This run uses the IHP SG13G2 PDK with a modified .lib file. The gates' delay, capacitance and power values were changed, so the results differ from those of the original IHP SG13G2. The other PDK files (.lef, .gds, wire RC) are unchanged.

<file path="src/rtl/pm_loader_pkg.sv">
// ============================================================================
// Module   : pm_loader_pkg
// Brief    : Shared types and constants for the program-memory loader.
// Revision : 1.0 - initial release
// ============================================================================
`default_nettype none

package pm_loader_pkg;

    localparam int          ADDR_W        = 8;
    localparam int          DATA_W        = 8;
    localparam logic [7:0]  HDR_BYTE_DFLT = 8'hA5;

    typedef enum logic [2:0] {
        IDLE = 3'd0,
        ADDR = 3'd1,
        LEN  = 3'd2,
        DATA = 3'd3,
        CSUM = 3'd4,
        DONE = 3'd5
    } state_t;

endpackage

`default_nettype wire

</file>
<file path="src/rtl/pm_loader_timer.sv">
// ============================================================================
// Module   : pm_loader_timer
// Brief    : Loadable down-counter flagging a stalled byte stream.
// Revision : 1.0 - initial release
// ============================================================================
`default_nettype none

module pm_loader_timer #(
    parameter int TIMEOUT_CYCLES = 1000
) (
    input  logic clk,
    input  logic reset,
    input  logic clear,
    input  logic enable,
    output logic expired
);

    localparam int          CNT_W  = $clog2(TIMEOUT_CYCLES + 1);
    // Loaded with N-1 so expired is seen in the Nth idle cycle and acted on at its edge
    localparam logic [CNT_W-1:0] c_LOAD = CNT_W'(TIMEOUT_CYCLES - 1);

    logic [CNT_W-1:0] r_cnt;

    always_ff @(posedge clk or negedge reset) begin
        if (!reset) begin
            r_cnt <= c_LOAD;
        end else if (clear) begin
            r_cnt <= c_LOAD;
        end else if (enable && (r_cnt != '0)) begin
            r_cnt <= r_cnt - 1'b1;
        end
    end

    assign expired = enable && (r_cnt == '0);

endmodule

`default_nettype wire

</file>
<file path="src/rtl/pm_loader.sv">
// ============================================================================
// Module   : pm_loader
// Brief    : Writes a framed, checksummed byte stream into program memory and
//            holds the CPU in reset until a good frame has been loaded.
// Revision : 1.0 - initial release
// ============================================================================
`default_nettype none

module pm_loader
    import pm_loader_pkg::*;
#(
    parameter int          TIMEOUT_CYCLES = 1000,
    parameter logic [7:0]  HDR_BYTE       = HDR_BYTE_DFLT
) (
    input  logic              clk,
    input  logic              reset,
    input  logic [DATA_W-1:0] in_data,
    input  logic              in_valid,
    output logic              in_ready,
    output logic [ADDR_W-1:0] pm_wr_addr,
    output logic [DATA_W-1:0] pm_wr_data,
    output logic              pm_wren,
    output logic              cpu_hold,
    output logic              load_done,
    output logic              load_err,
    output logic [ADDR_W:0]   bytes_written
);

    state_t             r_state, w_state_nxt;
    logic [ADDR_W-1:0]  r_ptr;
    logic [ADDR_W:0]    r_remain;
    logic [DATA_W-1:0]  r_acc;
    logic [ADDR_W-1:0]  r_wr_addr;
    logic [DATA_W-1:0]  r_wr_data;
    logic               r_wren;
    logic               r_hold;
    logic               r_done;
    logic               r_err;
    logic [ADDR_W:0]    r_bytes;

    logic               w_xfer;
    logic               w_in_frame;
    logic               w_expired;
    logic               w_timeout;

    assign in_ready   = (r_state != DONE);
    assign w_xfer     = in_valid && in_ready;
    assign w_in_frame = (r_state == ADDR) || (r_state == LEN) ||
                        (r_state == DATA) || (r_state == CSUM);
    // A byte arriving in the same cycle as expiry still counts
    assign w_timeout  = w_expired && !w_xfer;

    pm_loader_timer #(
        .TIMEOUT_CYCLES (TIMEOUT_CYCLES)
    ) u_timer (
        .clk     (clk),
        .reset   (reset),
        .clear   (w_xfer || !w_in_frame),
        .enable  (w_in_frame),
        .expired (w_expired)
    );

    always_ff @(posedge clk or negedge reset) begin
        if (!reset) begin
            r_state <= IDLE;
        end else begin
            r_state <= w_state_nxt;
        end
    end

    always_comb begin
        w_state_nxt = r_state;
        case (r_state)
            IDLE: if (w_xfer && (in_data == HDR_BYTE)) w_state_nxt = ADDR;
            ADDR: if (w_xfer) w_state_nxt = LEN;  else if (w_timeout) w_state_nxt = IDLE;
            LEN:  if (w_xfer) w_state_nxt = DATA; else if (w_timeout) w_state_nxt = IDLE;
            DATA: begin
                if (w_xfer) begin
                    if (r_remain == (ADDR_W+1)'(1)) w_state_nxt = CSUM;
                end else if (w_timeout) begin
                    w_state_nxt = IDLE;
                end
            end
            CSUM: if (w_xfer) w_state_nxt = DONE; else if (w_timeout) w_state_nxt = IDLE;
            DONE: w_state_nxt = IDLE;
            default: w_state_nxt = IDLE;
        endcase
    end

    always_ff @(posedge clk or negedge reset) begin
        if (!reset) begin
            r_ptr     <= '0;
            r_remain  <= '0;
            r_acc     <= '0;
            r_wr_addr <= '0;
            r_wr_data <= '0;
            r_wren    <= 1'b0;
            r_hold    <= 1'b0;
            r_done    <= 1'b0;
            r_err     <= 1'b0;
            r_bytes   <= '0;
        end else begin
            r_wren <= 1'b0;
            r_done <= 1'b0;
            if (w_timeout) begin
                r_err <= 1'b1;
            end
            case (r_state)
                IDLE: begin
                    if (w_xfer && (in_data == HDR_BYTE)) begin
                        r_hold  <= 1'b1;
                        r_err   <= 1'b0;
                        r_bytes <= '0;
                        r_acc   <= '0;
                    end
                end
                ADDR: if (w_xfer) r_ptr <= in_data;
                LEN: begin
                    // A length byte of zero encodes a full 256-byte page
                    if (w_xfer) r_remain <= (in_data == '0) ? {1'b1, {ADDR_W{1'b0}}}
                                                            : {1'b0, in_data};
                end
                DATA: begin
                    if (w_xfer) begin
                        r_wren    <= 1'b1;
                        r_wr_addr <= r_ptr;
                        r_wr_data <= in_data;
                        r_ptr     <= r_ptr + 1'b1;
                        r_acc     <= r_acc + in_data;
                        r_bytes   <= r_bytes + 1'b1;
                        r_remain  <= r_remain - 1'b1;
                    end
                end
                CSUM: begin
                    if (w_xfer) begin
                        if (in_data == r_acc) begin
                            r_done <= 1'b1;
                            r_hold <= 1'b0;
                        end else begin
                            r_err  <= 1'b1;
                        end
                    end
                end
                default: ;
            endcase
        end
    end

    assign pm_wr_addr    = r_wr_addr;
    assign pm_wr_data    = r_wr_data;
    assign pm_wren       = r_wren;
    assign cpu_hold      = r_hold;
    assign load_done     = r_done;
    assign load_err      = r_err;
    assign bytes_written = r_bytes;

endmodule

`default_nettype wire

</file>
<file path="config.mk">
export PLATFORM = ihp-sg13g2
export DESIGN_NAME = pm_loader
export DESIGN_NICKNAME = d
export VERILOG_FILES = /design/src/rtl/pm_loader_pkg.sv /design/src/rtl/pm_loader_timer.sv /design/src/rtl/pm_loader.sv
export SDC_FILE = /design/constraint.sdc
export NUM_CORES = 1
export LEC_CHECK = 0
export BUFFER_PORTS_ARGS = -buffer_cell sg13g2_buf_4
export CAP_MARGIN = 30
export CORE_ASPECT_RATIO = 0.8
export CORE_MARGIN = 20
export CORE_UTILIZATION = 41
export CTS_CLUSTER_SIZE = 8
export DETAILED_ROUTE_END_ITERATION = 8
export GPL_ROUTABILITY_DRIVEN = 1
export LIB_FILES = /design/modified/sg13g2_stdcell_typ_1p20V_25C.lib
export MAX_ROUTING_LAYER = Metal4
export SETUP_SLACK_MARGIN = 0.5
export SLEW_MARGIN = 20
export SYNTH_ARGS = -nofsm -noshare
export SYNTH_HDL_FRONTEND = slang
export SYNTH_SLANG_ARGS = --single-unit
</file>
<file path="constraint.sdc">
create_clock -name clk -period 2.75 [get_ports clk]
set_input_delay 0.1375 -clock clk [delete_from_list [all_inputs] [get_ports clk]]
set_output_delay 0.1375 -clock clk [all_outputs]
set_load 0.01 [all_outputs]
</file>
<file path="ihp-sg13g2_excerpts/config.mk">
# Excerpt of ihp-sg13g2/config.mk
# The design's config.mk overrides what is set with ?=.
export DONT_USE_CELLS += \
sg13g2_lgcp_1 \
sg13g2_sighold \
sg13g2_slgcp_1 \
sg13g2_dfrbp_2
export IO_PLACER_V ?= Metal2
export IO_PLACER_H ?= Metal3
export MIN_ROUTING_LAYER    ?= Metal2
export MAX_ROUTING_LAYER    ?= Metal5
</file>
<file path="ihp-sg13g2_excerpts/tech.lef">
# Excerpt of ihp-sg13g2/lef/sg13g2_tech.lef
LAYER Metal2
  TYPE ROUTING ;
  DIRECTION VERTICAL ;
  PITCH 0.48 ;
  WIDTH 0.20 ;
END Metal2
LAYER Metal3
  TYPE ROUTING ;
  DIRECTION HORIZONTAL ;
  PITCH 0.42 ;
  WIDTH 0.20 ;
END Metal3
LAYER Metal4
  TYPE ROUTING ;
  DIRECTION VERTICAL ;
  PITCH 0.48 ;
  WIDTH 0.20 ;
END Metal4
LAYER Metal5
  TYPE ROUTING ;
  DIRECTION HORIZONTAL ;
  PITCH 0.42 ;
  WIDTH 0.20 ;
END Metal5
# Excerpt of ihp-sg13g2/lef/sg13g2_stdcell.lef
SITE CoreSite
  CLASS CORE ;
  SIZE 0.48 BY 3.78 ;
END CoreSite
</file>
<file path="ihp-sg13g2_excerpts/setRC.tcl">
# Excerpt of ihp-sg13g2/setRC.tcl
# Resistance in kohm and capacitance in pF, per um of wire. Final timing uses extracted values instead.
set_layer_rc -layer Metal2 -resistance 2.53519E-03 -capacitance 1.69121E-04
set_layer_rc -layer Metal3 -resistance 1.54329E-03 -capacitance 1.82832E-04
set_layer_rc -layer Metal4 -resistance 6.31424E-04 -capacitance 1.66454E-04
set_layer_rc -layer Metal5 -resistance 6.84051E-04 -capacitance 8.57431E-05
set_wire_rc -signal -resistance 2.07259E-03 -capacitance 1.73072E-04
set_wire_rc -clock -resistance 2.48603E-03 -capacitance 1.44812E-04
</file>
<file path="ihp-sg13g2_excerpts/modified/cells.lib">
/* Modified .lib (not the original IHP SG13G2 values) */
/* Excerpt of the modified library that the flow read. It holds, for a selection of cell families,
   the type with the most total area after synthesis of run 1. Some cells of the worst setup path
   after synthesis of run 1 are included. Delay tables are given for some arcs of that path, cut to
   the rows and columns near its slews and loads. The other tables are samples, cut to their first
   index points. Everything else is left out. */
/* /design/modified/sg13g2_stdcell_typ_1p20V_25C.lib (modified) */
library (sg13g2_stdcell_typ_1p20V_25C) {
  delay_model : table_lookup;
  capacitive_load_unit (1,pf);
  leakage_power_unit : "1pW";
  time_unit : "1ns";
  voltage_unit : "1V";
  input_threshold_pct_fall : 50;
  input_threshold_pct_rise : 50;
  nom_voltage : 1.2;
  output_threshold_pct_fall : 50;
  output_threshold_pct_rise : 50;
  slew_lower_threshold_pct_fall : 20;
  slew_lower_threshold_pct_rise : 20;
  slew_upper_threshold_pct_fall : 80;
  slew_upper_threshold_pct_rise : 80;
  power_lut_template (POWER_7x7ds1) {
    variable_1 : input_transition_time;
    variable_2 : total_output_net_capacitance;
  }
  lu_table_template (TIMING_DELAY_7x7ds1) {
    variable_1 : input_net_transition;
    variable_2 : total_output_net_capacitance;
  }
  power_lut_template (passive_POWER_7x1ds1) {
    variable_1 : input_transition_time;
  }
  cell (sg13g2_a21oi_1) {
    area : 9.072;
    cell_leakage_power : 64.1071;
    pin (Y) {
      direction : "output";
      function : "!((A1*A2)+B1)";
      timing () {
        related_pin : "A1";
        timing_sense : negative_unate;
        timing_type : combinational;
        cell_fall (TIMING_DELAY_7x7ds1) {
          index_1 ("0.0186, 0.0966, 0.174");
          index_2 ("0.001, 0.0234, 0.039");
          values ( \
            "0.0698923, 0.23767, 0.350996", \
            "0.12148, 0.312028, 0.426377", \
            "0.153753, 0.377428, 0.498138" \
          );
        }
      }
    }
    pin (A1) {
      direction : "input";
      capacitance : 0.00283308;
    }
    pin (A2) {
      direction : "input";
      capacitance : 0.00286652;
    }
    pin (B1) {
      direction : "input";
      capacitance : 0.00270559;
    }
  }
  cell (sg13g2_and2_1) {
    area : 9.072;
    cell_leakage_power : 59.1723;
    pin (X) {
      direction : "output";
      function : "(A*B)";
      timing () {
        related_pin : "A";
        timing_sense : positive_unate;
        timing_type : combinational;
        cell_rise (TIMING_DELAY_7x7ds1) {
          index_1 ("0.0186, 0.0966, 0.174");
          index_2 ("0.001, 0.0234");
          values ( \
            "0.102098, 0.208026", \
            "0.15167, 0.259097", \
            "0.184201, 0.2929" \
          );
        }
      }
    }
    pin (A) {
      direction : "input";
      capacitance : 0.00200862;
    }
    pin (B) {
      direction : "input";
      capacitance : 0.00200353;
    }
  }
  cell (sg13g2_buf_1) {
    area : 7.2576;
    cell_leakage_power : 81.6346;
    pin (X) {
      direction : "output";
      function : "A";
      timing () {
        related_pin : "A";
        timing_sense : positive_unate;
        timing_type : combinational;
        cell_rise (TIMING_DELAY_7x7ds1) {
          index_1 ("0.0186, 0.0966");
          index_2 ("0.001, 0.0234, 0.039");
          values ( \
            "0.0775334, 0.179891, 0.24787", \
            "0.12944, 0.232796, 0.300885" \
          );
        }
      }
    }
    pin (A) {
      direction : "input";
      capacitance : 0.00196915;
    }
  }
  cell (sg13g2_dfrbpq_1) {
    area : 48.9888;
    cell_leakage_power : 260.363;
    pin (Q) {
      direction : "output";
      function : "IQ";
      timing () {
        related_pin : "CLK";
        timing_sense : non_unate;
        timing_type : rising_edge;
        cell_fall (TIMING_DELAY_7x7ds1) {
          index_1 ("0.0186, 0.0966");
          index_2 ("0.001, 0.0234");
          values ( \
            "0.208285, 0.282309", \
            "0.259057, 0.333252" \
          );
        }
      }
    }
    pin (CLK) {
      direction : "input";
      capacitance : 0.00196647;
      internal_power () {
        rise_power (passive_POWER_7x1ds1) {
          index_1 ("0.0186, 0.0966, 0.174");
          values ( \
            "0.00839557, 0.00810198, 0.00812204" \
          );
        }
      }
    }
    pin (D) {
      direction : "input";
      capacitance : 0.00100793;
    }
    pin (RESET_B) {
      direction : "input";
      capacitance : 0.00361153;
    }
    ff (IQ,IQN) {
      clear : "RESET_B'";
      clocked_on : "CLK";
      next_state : "D";
    }
  }
  cell (sg13g2_inv_1) {
    area : 5.4432;
    cell_leakage_power : 27.7214;
    pin (Y) {
      direction : "output";
      function : "!(A)";
      timing () {
        related_pin : "A";
        timing_sense : negative_unate;
        timing_type : combinational;
        cell_rise (TIMING_DELAY_7x7ds1) {
          index_1 ("0.0186, 0.0966, 0.174");
          index_2 ("0.001, 0.0234, 0.039");
          values ( \
            "0.0380447, 0.157059, 0.237053", \
            "0.0736918, 0.235651, 0.318833", \
            "0.0914997, 0.297906, 0.390788" \
          );
        }
      }
    }
    pin (A) {
      direction : "input";
      capacitance : 0.00252336;
    }
  }
  cell (sg13g2_mux2_1) {
    area : 18.144;
    cell_leakage_power : 113.316;
    pin (X) {
      direction : "output";
      function : "(!S*A0)+(S*A1)";
      timing () {
        related_pin : "A0";
        timing_sense : positive_unate;
        timing_type : combinational;
        cell_rise (TIMING_DELAY_7x7ds1) {
          index_1 ("0.0186, 0.0966");
          index_2 ("0.001, 0.0234, 0.039");
          values ( \
            "0.138417, 0.262146, 0.339918", \
            "0.200638, 0.32495, 0.402891" \
          );
        }
      }
    }
    pin (A0) {
      direction : "input";
      capacitance : 0.00236347;
    }
    pin (A1) {
      direction : "input";
      capacitance : 0.00245192;
    }
    pin (S) {
      direction : "input";
      capacitance : 0.00429276;
    }
  }
  cell (sg13g2_nand2_1) {
    area : 7.2576;
    cell_leakage_power : 49.5598;
    pin (Y) {
      direction : "output";
      function : "!(A*B)";
    }
    pin (A) {
      direction : "input";
      capacitance : 0.00274163;
    }
    pin (B) {
      direction : "input";
      capacitance : 0.00282921;
    }
  }
  cell (sg13g2_nand4_1) {
    area : 10.8864;
    pin (Y) {
      direction : "output";
      function : "!(A*B*C*D)";
      timing () {
        related_pin : "D";
        timing_sense : negative_unate;
        timing_type : combinational;
        cell_fall (TIMING_DELAY_7x7ds1) {
          index_1 ("0.0966, 0.174, 0.3294, 0.6408");
          index_2 ("0.001, 0.0234");
          values ( \
            "0.208884, 0.556771", \
            "0.24288, 0.601797", \
            "0.292781, 0.679709", \
            "0.360257, 0.810964" \
          );
        }
      }
    }
    pin (A) {
      direction : "input";
      capacitance : 0.00272748;
    }
    pin (B) {
      direction : "input";
      capacitance : 0.00285982;
    }
    pin (C) {
      direction : "input";
      capacitance : 0.00287762;
    }
    pin (D) {
      direction : "input";
      capacitance : 0.00284937;
    }
  }
  cell (sg13g2_nor2_1) {
    area : 7.2576;
    cell_leakage_power : 70.485;
    pin (Y) {
      direction : "output";
      function : "!(A+B)";
      internal_power () {
        related_pin : "B";
        rise_power (POWER_7x7ds1) {
          index_1 ("0.0186, 0.0966");
          index_2 ("0.001, 0.0234");
          values ( \
            "0.00208262, 0.00247215", \
            "0.00200484, 0.002236" \
          );
        }
      }
    }
    pin (A) {
      direction : "input";
      capacitance : 0.00310149;
    }
    pin (B) {
      direction : "input";
      capacitance : 0.00297744;
    }
  }
  cell (sg13g2_nor4_2) {
    area : 21.7728;
    pin (Y) {
      direction : "output";
      function : "!(A+B+C+D)";
      timing () {
        related_pin : "C";
        timing_sense : negative_unate;
        timing_type : combinational;
        cell_rise (TIMING_DELAY_7x7ds1) {
          index_1 ("0.0966, 0.174, 0.3294");
          index_2 ("0.001, 0.0468, 0.078");
          values ( \
            "0.203842, 0.694953, 1.0224", \
            "0.232012, 0.737943, 1.06582", \
            "0.272415, 0.825052, 1.156" \
          );
        }
      }
    }
    pin (A) {
      direction : "input";
      capacitance : 0.00587406;
    }
    pin (B) {
      direction : "input";
      capacitance : 0.0058315;
    }
    pin (C) {
      direction : "input";
      capacitance : 0.0057855;
    }
    pin (D) {
      direction : "input";
      capacitance : 0.00564465;
    }
  }
  cell (sg13g2_o21ai_1) {
    area : 9.072;
    cell_leakage_power : 49.3896;
    pin (Y) {
      direction : "output";
      function : "!((A1+A2)*B1)";
      timing () {
        related_pin : "A1";
        timing_sense : negative_unate;
        timing_type : combinational;
        cell_rise (TIMING_DELAY_7x7ds1) {
          index_1 ("0.0186, 0.0966");
          index_2 ("0.001, 0.0234");
          values ( \
            "0.0868939, 0.290715", \
            "0.123953, 0.332842" \
          );
        }
      }
      internal_power () {
        related_pin : "B1";
        rise_power (POWER_7x7ds1) {
          index_1 ("0.0186, 0.0966");
          index_2 ("0.001, 0.0234");
          values ( \
            "0.00163983, 0.00213711", \
            "0.00149133, 0.00190857" \
          );
        }
      }
    }
    pin (A1) {
      direction : "input";
      capacitance : 0.00316926;
    }
    pin (A2) {
      direction : "input";
      capacitance : 0.00314016;
    }
    pin (B1) {
      direction : "input";
      capacitance : 0.00301705;
    }
  }
  cell (sg13g2_or2_1) {
    area : 9.072;
    cell_leakage_power : 98.8097;
    pin (X) {
      direction : "output";
      function : "(A+B)";
      timing () {
        related_pin : "B";
        timing_sense : positive_unate;
        timing_type : combinational;
        cell_fall (TIMING_DELAY_7x7ds1) {
          index_1 ("0.0186, 0.0966");
          index_2 ("0.001, 0.0234, 0.039");
          values ( \
            "0.15913, 0.278971, 0.345304", \
            "0.218257, 0.339699, 0.406634" \
          );
        }
      }
    }
    pin (A) {
      direction : "input";
      capacitance : 0.00207375;
    }
    pin (B) {
      direction : "input";
      capacitance : 0.00192958;
    }
  }
  cell (sg13g2_xnor2_1) {
    area : 14.5152;
    cell_leakage_power : 85.6975;
    pin (Y) {
      direction : "output";
      function : "!(A^B)";
      timing () {
        related_pin : "A";
        timing_sense : non_unate;
        timing_type : combinational;
        cell_rise (TIMING_DELAY_7x7ds1) {
          index_1 ("0.0186, 0.0966, 0.174");
          index_2 ("0.001, 0.0234, 0.039");
          values ( \
            "0.0620116, 0.212513, 0.315036", \
            "0.0934091, 0.249185, 0.352122", \
            "0.112914, 0.280858, 0.384685" \
          );
        }
      }
    }
    pin (A) {
      direction : "input";
      capacitance : 0.00427256;
    }
    pin (B) {
      direction : "input";
      capacitance : 0.00386712;
    }
  }
}
</file>
(results with the modified .lib)
## The excerpt's cells in the synthesized netlist of run 1

Cells by type:

| cell type | count | area of all instances (um^2) |
|---|---|---|
| dfrbpq_1 | 67 | 3282.2 |
| o21ai_1 | 51 | 462.7 |
| nor2_1 | 45 | 326.6 |
| nand2_1 | 36 | 261.3 |
| mux2_1 | 12 | 217.7 |
| a21oi_1 | 22 | 199.6 |
| xnor2_1 | 13 | 188.7 |
| and2_1 | 12 | 108.9 |
| buf_1 | 15 | 108.9 |
| inv_1 | 20 | 108.9 |
| nand4_1 | 9 | 98.0 |
| or2_1 | 7 | 63.5 |
| nor4_2 | 1 | 21.8 |
| other types (20) | 110 | 1244.3 |
| all cells | 420 | 6692.9 |

## Worst setup path after synthesis of run 1, arc by arc

Ideal clock, no wire load.

| start of the path | value |
|---|---|
| path type | register to register |
| launch clock arrival | 0.0000 ns |

Arcs:

| cell type | timing arc | edge in and out | input transition (ns) | fanout | load (pF) | cell delay (ns) |
|---|---|---|---|---|---|---|
| dfrbpq_1 | CLK->Q | rise->fall | 0.0000 | 2 | 0.0064 | 0.2139 |
| nand2b_2 | A_N->Y | fall->fall | 0.0404 | 4 | 0.0146 | 0.2417 |
| nor4_2 | C->Y | fall->rise | 0.1259 | 3 | 0.0089 | 0.2998 |
| nand4_1 | D->Y | rise->fall | 0.2731 | 5 | 0.0137 | 0.4881 |
| nor2b_1 | B_N->Y | fall->fall | 0.3766 | 2 | 0.0059 | 0.2841 |
| o21ai_1 | A1->Y | fall->rise | 0.0744 | 1 | 0.0028 | 0.1301 |
| a21oi_1 | A1->Y | rise->fall | 0.0895 | 1 | 0.0019 | 0.1243 |
| or2_1 | B->X | fall->fall | 0.0794 | 1 | 0.0010 | 0.2053 |

| end of the path | value |
|---|---|
| arrival time | 1.9872 ns |
| data required time | 2.5797 ns |
| setup slack | 0.5924 ns |

(results with the modified .lib)
==> metrics.cfg, run 1 <==
[sta]
slew_violations=0
slew_headroom_pct=84.30
period_share_pct=82.66
whs_ns=0.05314
drv_fanout=1
setup_viol=0
tightest_slew_ns=0.3936
tns_ns=0
hold_viol_final=0
fin_skew_ns=0.009758
period_needed_ns=2.273
rsz0062_at_grt=true
fin_ws_ns=0.4768
fmax_mhz=439.9

[critical_path]
cp_cell_sequence=a22oi_1 > o21ai_1 > a21o_1 > a221oi_1 > nor4_2 > mux2_1 > nand4_1
worstPathRequired_ns=3.00
crit_end=r_acc[7]
rrSetupSlack_ns=0.48
cp.depth=7
crit_family=compound AO/OA/AOI/OAI gates
cp.arrival_ns=2.52
r2r-end=r_acc[7]
max_stage_delay_ns=0.36
end_kind=flip-flop
timing.rr.start=r_acc[1]
cp_slowest_cell=nor4_2
crit_path_start_kind=flip-flop
startpoint=r_acc[1]
crit_fanout=6
reg2reg_depth=7
path_class=flip-flop to flip-flop
timing.critical_path.buf_inv=0

[logic_synthesis]
synth_top_area_cell=dfrbpq_1
synth_comb_area_leader=simple AND/OR/NAND/NOR gates
synth-seq-area-share_pct=49.04
netlist_top_cells_area=dfrbpq_1, o21ai_1, nor2_1, nand2_1, mux2_1
synth_compound_area_share_pct=15.07
synth_top_area_share_pct=49.04
synth_nets=431
yosys.area_share.simple_pct=22.53
synth_mux_area_share_pct=3.253
synth_xor_xnor_area_share_pct=4.771
postSynthCellCount=420
synth.distinct_cells=33
synth.avg_cell_area_um2=15.94
synth_ff_type=dfrbpq_1
ys_ff_latch=67
syn_area_um2=6693
yosysWarnings=1

[run]
drv_cap=0

[run_status]
violations=fanout limit
outcome=finished with violations

[route]
wl_metal3_mm=5.711
wirelength_mm=12.88
wirelength_metal2_mm=6.789
topRoutingLayerUsed=Metal4
metal4_length_um=376
avgViaCountPerCell=6.176
drt_first_iter_violations=107
wire_per_inst_um=23.89
drc=0
drt_pass1_iterations=4
postRouteAntennaNets=0
vias=3329

[clock_tree]
path_clk_slew_ns=0.05
clk_latency_ns=0.46
cts_tree=done
cts_buffers=17
clk_path_buf_depth=2
clock_sinks=67
h-tree-depth=4
cts_root_buf=buf_8

[die]
die_y_um=154.3
nWellTaps=0
die-area_um2=28210
fp-row-count=29
pin_count=41
start_util_pct=42.83
die_w_um=182.9
core-area_um2=15630

[cells_and_area]
n_fill_cell=859
layout-drive-gt1-share_pct=18.00
area_growth_pct=27.89
fin_nets=539
post-route-util_pct=54.78
diodes=0
final_area_um2=8560

[global_routing]
grt_max_degree=17
track_usage_pct=8.659
grt_pass1_vias=3286
antenna_found_initial=0
gr-total-overflow=0
grt_pass1_wl_mm=20.35

[place]
port_buffers=40
place_congestion=0.6165
dp_hpwl_mm=9.581
placed_area_um2=7388
pre_cts_ws_ns=0.1631

[power_and_ir_drop]
leakage_nw=353.0
pwr_density_cell_nw_per_um2=409.5
peakVddDrop_uv=6123

[worst_hold_path]
hp-class=input port to flip-flop

==> worst min path at each step <==
stage | from | cells past startpoint | endpoint
floorplan | reset | 0 | bytes_written[0]
global placement | r_remain[8] | 2 | r_remain[8]
detailed placement | r_remain[8] | 2 | r_remain[8]
CTS | in_data[0] | 3 | pm_wr_data[0]
global route | in_data[2] | 2 | pm_wr_data[2]
finish | in_data[0] | 3 | pm_wr_data[0]
==> area by class of cell <==
class / instances / area [um^2] / share of cell area, %
clock buffers: 30 / 843.7 / 9.856
inverters: 22 / 130.6 / 1.526
multi-input cells: 306 / 3115 / 36.39
flip-flops and latches: 67 / 3297 / 38.51
repair buffers: 114 / 1174 / 13.71
==> what timing repair did <==
action,in CTS,in global routing
endpoints found under the hold margin,1,0
gates resized for setup,13,21
hold buffers,1,0
setup endpoints to repair,34,33
pin swaps,6,24
setup buffers,4,22
==> routing by layer <==
layer   GRT usage [%]  up-vias
Metal5              -        -
Metal3          10.21       74
Metal1              -     1734
Metal4              0        0
Metal2          15.28     1521
==> layout by cell type (no fill, tap or decap), drive strengths merged <==
cell type / instances
nand2b: 11
dfrbpq: 67
nand3b: 6
a21oi: 22
nand4: 9
a221oi: 6
nor3: 10
o21ai: 51
and4: 3
nor4: 8
or2: 7
a21o: 11
nor2: 47
buf: 143
nand2: 36
a22oi: 11
inv: 22
nand3: 13
and3: 3
xnor2: 13
mux2: 12
xor2: 9
dlygate4sd3: 1
and2: 12
nor2b: 6
==> report_power, final <==
group          switching (W)  total, W  internal, W
logic               0.000506  0.000922     0.000416
clock network       0.000305   0.00103     0.000728
registers           0.000193   0.00155      0.00136
total                0.00100   0.00351      0.00250
==> worst min-delay path, stage by stage <==
cell	delay (ns)
buf_4	0.12
nand2_1	0.11
o21ai_1	0.08
==> kinds of logic (layout without fill, tap and decap cells) <==
| family | count (synthesis) | in the layout |
|---|---|---|
| simple gates | 171 | 171 |
| compound gates | 101 | 101 |
| flops | 67 | 67 |
| buf+inv | 47 | 166 |
| xor+xnor | 22 | 22 |
| mux | 12 | 12 |
==> state kept, by name (all words and copies together) (netlist names) <==
register       cells
cpu_hold           1
pm_wr_addr         8
load_err           1
pm_wren            1
r_acc              8
r_ptr              8
u_timer.r_cnt     10
load_done          1
pm_wr_data         8
r_state            3
r_remain           9
bytes_written      9
==> through the flow <==
step           total power [W]  instances
2_1_floorplan         0.002046        420
3_3_place_gp          0.002385        482
3_5_place_dp          0.002409        482
4_1_cts               0.003475        517
5_1_grt               0.003705        539
6_report              0.003505        539
==> synth_stat cells, drive strengths merged, types with 6 or more instances <==
cell,instances
nand2b,11
nor4,8
nand4,9
buf,25
inv,22
nand3b,6
or2,7
a21o,11
xnor2,13
nor2b,6
a21oi,22
nor2,47
and2,12
nand2,36
nor3,10
a22oi,11
dfrbpq,67
mux2,12
a221oi,6
o21ai,51
xor2,9
nand3,13
Note: power is estimated with default switching activity, not from simulation.
==> run 2: changes to the inputs <==
clock period = 2.05 ns   (was 2.75 ns; I/O delays follow)
(results with the modified .lib)
==> run 2 against run 1 <==
  * The flow finishes with violations (fanout limit, setup timing)
  * Largest power group unchanged
  * Die area did not move
  * Final cell count rose by 17%
  * Setup slack got worse by 0.73 ns
  * Via count rose by 14%
==> metrics.cfg, run 2 (synthesis gave the netlist of run 1 again) <==
[run_status]
outcome=finished with violations  ; unchanged
violations=fanout limit, setup timing  ; was fanout limit

[critical_path]
timing.critical_path.buf_inv=0  ; unchanged
crit_fanout=3  ; was 6
max_stage_delay_ns=0.37  ; was 0.36 ns
cp_slowest_cell=nand4_1  ; was nor4_2
cp_cell_sequence=nand3_1 > nor4_2 > nand4_1 > nor2b_1 > o21ai_1 > a21oi_1 > or2_1  ; was a22oi_1 > o21ai_1 > a21o_1 > a221oi_1 > nor4_2 > mux2_1 > nand4_1
startpoint=u_timer.r_cnt[7]  ; was r_acc[1]
path_class=flip-flop to flip-flop  ; unchanged
crit_family=simple AND/OR/NAND/NOR gates  ; was compound AO/OA/AOI/OAI gates
end_kind=flip-flop  ; unchanged
worstPathRequired_ns=2.34  ; was 3.00 ns
cp.arrival_ns=2.60  ; was 2.52 ns
crit_path_start_kind=flip-flop  ; unchanged
timing.rr.start=u_timer.r_cnt[7]  ; was r_acc[1]

[power_and_ir_drop]
peakVddDrop_uv=9176  ; was 6123 uV
p_clk_share_pct=25.9  ; was 29.5%
p_int_w=0.003779  ; was 0.002501 W
pwr-share-comb_pct=35.5  ; was 26.3%
power.total_w=0.005389  ; was 0.003505 W
p_seq_share_pct=38.6  ; was 44.2%
power_switching_w=0.001609  ; was 0.001004 W
leakage_nw=308.7  ; was 353.0 nW
p_sw_share_pct=29.86  ; was 28.65%
pwr_density_cell_nw_per_um2=520.5  ; was 409.5 nW/um^2

[cells_and_area]
area_growth_pct=54.68  ; was 27.89%
top_register=u_timer.r_cnt  ; unchanged
diodes=0  ; unchanged
fin_nets=631  ; was 539
final_cell_mix=buf_1, dfrbpq_1, o21ai_1, buf_4  ; was buf_1, dfrbpq_1, o21ai_1, buf_4, nor2_1
mostFrequentLayoutCell=buf_1  ; unchanged
largest_reg_flops=10  ; unchanged
layout-drive-gt1-share_pct=31.85  ; was 18.00%

[clock_tree]
clk_latency_ns=0.46  ; about the same
cts_root_buf=buf_8  ; unchanged
h-tree-depth=4  ; unchanged
clk_path_buf_depth=2  ; unchanged
clock_sinks=67  ; unchanged
cts_buffers=17  ; unchanged
path_clk_slew_ns=0.05  ; about the same
cts_tree=done  ; unchanged

[sta]
fmax_mhz=434.0  ; was 439.9 MHz
drv_fanout=1  ; unchanged
slew_violations=0  ; unchanged
tightest_slew_ns=0.4368  ; was 0.3936 ns
fin_ws_ns=-0.2542  ; was 0.4768 ns
slew_headroom_pct=82.58  ; was 84.30%
hold_viol_final=0  ; unchanged
setup_viol=8  ; was 0
tns_ns=-0.9025  ; was 0 ns
rsz0062_at_grt=true  ; unchanged
period_needed_ns=2.304  ; was 2.273 ns
fin_skew_ns=0.006517  ; was 0.009758 ns
whs_ns=0.02984  ; was 0.05314 ns
period_share_pct=112.4  ; was 82.66%

[route]
postRouteAntennaNets=0  ; unchanged
vias=3805  ; was 3,329
wirelength_metal2_mm=8.761  ; was 6.789 mm
wirelength_mm=16.23  ; was 12.88 mm
metal4_length_um=907  ; was 376 um
drt_first_iter_violations=197  ; was 107
drc=0  ; unchanged
drt_pass1_iterations=4  ; unchanged
wire_per_inst_um=25.71  ; was 23.89 um
wl_metal3_mm=6.557  ; was 5.711 mm
avgViaCountPerCell=6.030  ; was 6.176

[worst_hold_path]
hp-class=input port to flip-flop  ; unchanged
min-delay-start=in_data[2]  ; was in_data[0]

[die]
fp-row-count=29  ; unchanged
die_y_um=154.3  ; unchanged
core-area_um2=15630  ; unchanged
start_util_pct=42.83  ; unchanged
die-area_um2=28210  ; unchanged
nWellTaps=0  ; unchanged
die_w_um=182.9  ; unchanged
pin_count=41  ; unchanged

[place]
pre_cts_ws_ns=-0.08998  ; was 0.1631 ns
port_buffers=40  ; unchanged
dp_hpwl_mm=10.15  ; was 9.581 mm
place_congestion=0.6048  ; was 0.6165

[global_routing]
grt_pass1_vias=3770  ; was 3,286
track_usage_pct=9.964  ; was 8.659%
antenna_found_initial=0  ; unchanged
grt_max_degree=17  ; unchanged
gr-total-overflow=0  ; unchanged
grt_pass1_wl_mm=23.57  ; was 20.35 mm

[run]
drv_cap=0  ; unchanged

run 2: layout make-up:
class	count	area (um^2)
repair buffers	206	2684
multi-input cells	306	3380
clock buffers	30	843.7
inverters	22	137.9
flip-flops and latches	67	3308
fillers	684	5274
run 2: power by group through the flow:
stage	clock network, W	logic [W]	registers (W)
after floorplan	0	0.000799	0.00205
after global routing	0.00148	0.00207	0.00212
final	0.00139	0.00192	0.00208
after global placement	0	0.00125	0.00206
after detailed placement	0	0.00128	0.00207
after CTS	0.00141	0.00154	0.00206
run 2: timing repair:
| action | CTS | global route |
|---|---|---|
| endpoints found under the hold margin | 3 | 0 |
| endpoints found under the setup margin | 68 | 67 |
| setup buffers | 41 | 31 |
| hold buffers | 1 | 0 |
| pin swaps | 48 | 33 |
| gates resized for setup | 80 | 84 |
run 2: worst paths after layout:
kind / to / slack (ns) / cells after the start
max: r_state[1] / -0.25 / 7
min: pm_wr_data[2] / 0.03 / 2
max reg2reg: r_state[1] / -0.25 / 7
min reg2reg: pm_wr_addr[1] / 0.41 / 2
max in group asynchronous: r_remain[4] / 0.69 / 4
min in group asynchronous: bytes_written[2] / 0.53 / 2
run 2: per-layer routing:
| metal | vias up | share of wire [%] | global-route usage [%] |
|---|---|---|---|
| Metal1 | 1925 | - | - |
| Metal3 | 153 | 40 | 10.76 |
| Metal2 | 1727 | 54 | 18.88 |
| Metal5 | - | 0 | - |
| Metal4 | 0 | 5.6 | 0 |
run 2: stage by stage:
| stage | cell area [um^2] | instances | utilization [%] |
|---|---|---|---|
| CTS | 9404 | 600 | 60.18 |
| global route | 10350 | 631 | 66.25 |
| global placement | 7838 | 528 | 50.16 |
| detailed placement | 7838 | 528 | 50.16 |
| finish | 10350 | 631 | 66.25 |
| floorplan | 6984 | 420 | - |
==> run 3: changes to the inputs <==
CTS_BUF_LIST = sg13g2_buf_8   (was unset)
(results with the modified .lib)
==> run 3 against run 2 <==
  * The run still ends with fanout limit, setup timing unresolved
  * Critical path depth fell by 1
  * Highest routed layer unchanged
  * Sequential power about the same
  * Worst hold slack improved by 0.10 ns
  * Setup slack improved by 0.042 ns
==> metrics.cfg, run 3 (synthesis gave the netlist of run 1 again) <==
[run_status]
outcome=finished with violations  ; unchanged
violations=fanout limit, setup timing  ; unchanged

[critical_path]
crit_path_start_kind=flip-flop  ; unchanged
cp.arrival_ns=2.43  ; was 2.60 ns
path_class=flip-flop to flip-flop  ; unchanged
end_kind=flip-flop  ; unchanged
crit_fanout=3  ; unchanged
worstPathRequired_ns=2.21  ; was 2.34 ns

[clock_tree]
clk_latency_ns=0.36  ; was 0.46 ns
cts_buffers=17  ; unchanged
clk_path_buf_depth=2  ; unchanged
clock_sinks=67  ; unchanged
cts_tree=done  ; unchanged
cts_root_buf=buf_8  ; unchanged
h-tree-depth=4  ; unchanged
path_clk_slew_ns=0.05  ; about the same

[die]
pin_count=41  ; unchanged
die-area_um2=28210  ; unchanged
start_util_pct=42.83  ; unchanged
nWellTaps=0  ; unchanged
core-area_um2=15630  ; unchanged
die_y_um=154.3  ; unchanged
die_w_um=182.9  ; unchanged
fp-row-count=29  ; unchanged

[cells_and_area]
layout-drive-gt1-share_pct=30.06  ; was 31.85%
area_growth_pct=48.25  ; was 54.68%
top_register=u_timer.r_cnt  ; unchanged
diodes=0  ; unchanged
largest_reg_flops=10  ; unchanged
fin_nets=652  ; was 631
mostFrequentLayoutCell=buf_1  ; unchanged
final_area_um2=9923  ; was 10,350 um^2
final_cell_mix=buf_1, dfrbpq_1, o21ai_1, buf_8, buf_4  ; was buf_1, dfrbpq_1, o21ai_1, buf_4
regArea_um2=3309  ; was 3308 um^2
n_fill_cell=750  ; was 684
stdcell_count=652  ; was 631
multiInputGateArea_um2=3357  ; was 3380 um^2

[global_routing]
gr-total-overflow=0  ; unchanged
track_usage_pct=9.886  ; was 9.964%
antenna_found_initial=0  ; unchanged
grt_pass1_vias=3819  ; was 3,770
grt_pass1_wl_mm=23.40  ; was 23.57 mm
grt_max_degree=17  ; unchanged

[sta]
drv_fanout=1  ; unchanged
fin_skew_ns=0.005904  ; was 0.006517 ns
fin_ws_ns=-0.2122  ; was -0.2542 ns
whs_ns=0.1301  ; was 0.02984 ns
rsz0062_at_grt=true  ; unchanged
period_share_pct=110.4  ; was 112.4%
hold_viol_final=0  ; unchanged
fmax_mhz=442.0  ; was 434.0 MHz
period_needed_ns=2.262  ; was 2.304 ns
slew_headroom_pct=84.13  ; was 82.58%
slew_violations=0  ; unchanged
tightest_slew_ns=0.3979  ; was 0.4368 ns
setup_viol=9  ; was 8

[place]
dpl.cell_count=528  ; unchanged
place_congestion=0.6048  ; unchanged
dp_hpwl_mm=10.15  ; unchanged
pre_cts_ws_ns=-0.08998  ; unchanged
placed_area_um2=7838  ; unchanged
port_buffers=40  ; unchanged

[power_and_ir_drop]
pwr_density_cell_nw_per_um2=481.0  ; was 520.5 nW/um^2
peakVddDrop_uv=6919  ; was 9176 uV
leakage_nw=312.0  ; was 308.7 nW

[route]
vias=3786  ; was 3,805
wirelength_mm=15.62  ; was 16.23 mm
avgViaCountPerCell=5.807  ; was 6.030
drt_first_iter_violations=184  ; was 197
postRouteAntennaNets=0  ; unchanged
drt_pass1_iterations=4  ; unchanged
drc=0  ; unchanged
wire_per_inst_um=23.96  ; was 25.71 um

[run]
drv_cap=0  ; unchanged

[worst_hold_path]
hp-class=input port to flip-flop  ; unchanged

## run 3: cell types whose count changed in the layout (fill, tap and decap cells not counted), sizes merged
cell  delta
inv     +13
buf      +8
## run 3: critical path: stages (launching register included)
cell and delay [ns]:
dfrbpq_1 0.25, nand3_1 0.28, nor4_2 0.36, nand4_1 0.36, nor2b_2 0.29, a221oi_1 0.36, nor2_1 0.16
## run 3: final timing paths
kind	from	to	slack [ns]	cells past startpoint
worst max-delay path	u_timer.r_cnt[7]	r_state[0]	-0.21	6
worst max register to register	u_timer.r_cnt[7]	r_state[0]	-0.21	6
max in group asynchronous	reset	pm_wr_addr[6]	0.59	4
worst min register to register	pm_wr_addr[1]	pm_wr_addr[1]	0.41	2
worst min-delay path	in_data[2]	pm_wr_data[2]	0.13	2
min in group asynchronous	reset	bytes_written[8]	0.62	2
## run 3: per-stage QoR
stage	util, %	TNS [ns]	power, W
floorplan	-	-0.1226	0.002851
global placement	50.16	-0.1287	0.003304
detailed placement	50.16	-0.3762	0.003344
CTS	59.26	-0.1638	0.004493
global route	63.50	-2.512	0.005054
finish	63.50	-0.9903	0.004773
## run 3: power by group
group | internal, W | switching [W]
sequential | 0.00183 | 0.000251
combinational | 0.000953 | 0.000906
clock | 0.000486 | 0.000346
## run 3: timing repair
action	4_1_cts	5_1_grt
hold buffers	0	1
hold endpoints to repair	0	3
pin swaps	50	45
gates cloned	0	0
endpoints found under the setup margin	67	68
resized for setup	98	49
setup buffers	52	41
## run 3: per-layer routing
metal   share of wire, %  GRT usage [%]  routed length (um)
Metal5                 0              -                   0
Metal2                55          18.28                8666
Metal4               3.7        0.04819                 584
Metal3                41          10.98                6369
## run 3: layout make-up
class,count,share of cell area (%)
clock inverters,13,0.7131
repair buffers,227,26.68
multi-input cells,306,33.83
clock buffers,17,4.041
flip-flops and latches,67,33.35
inverters,22,1.390
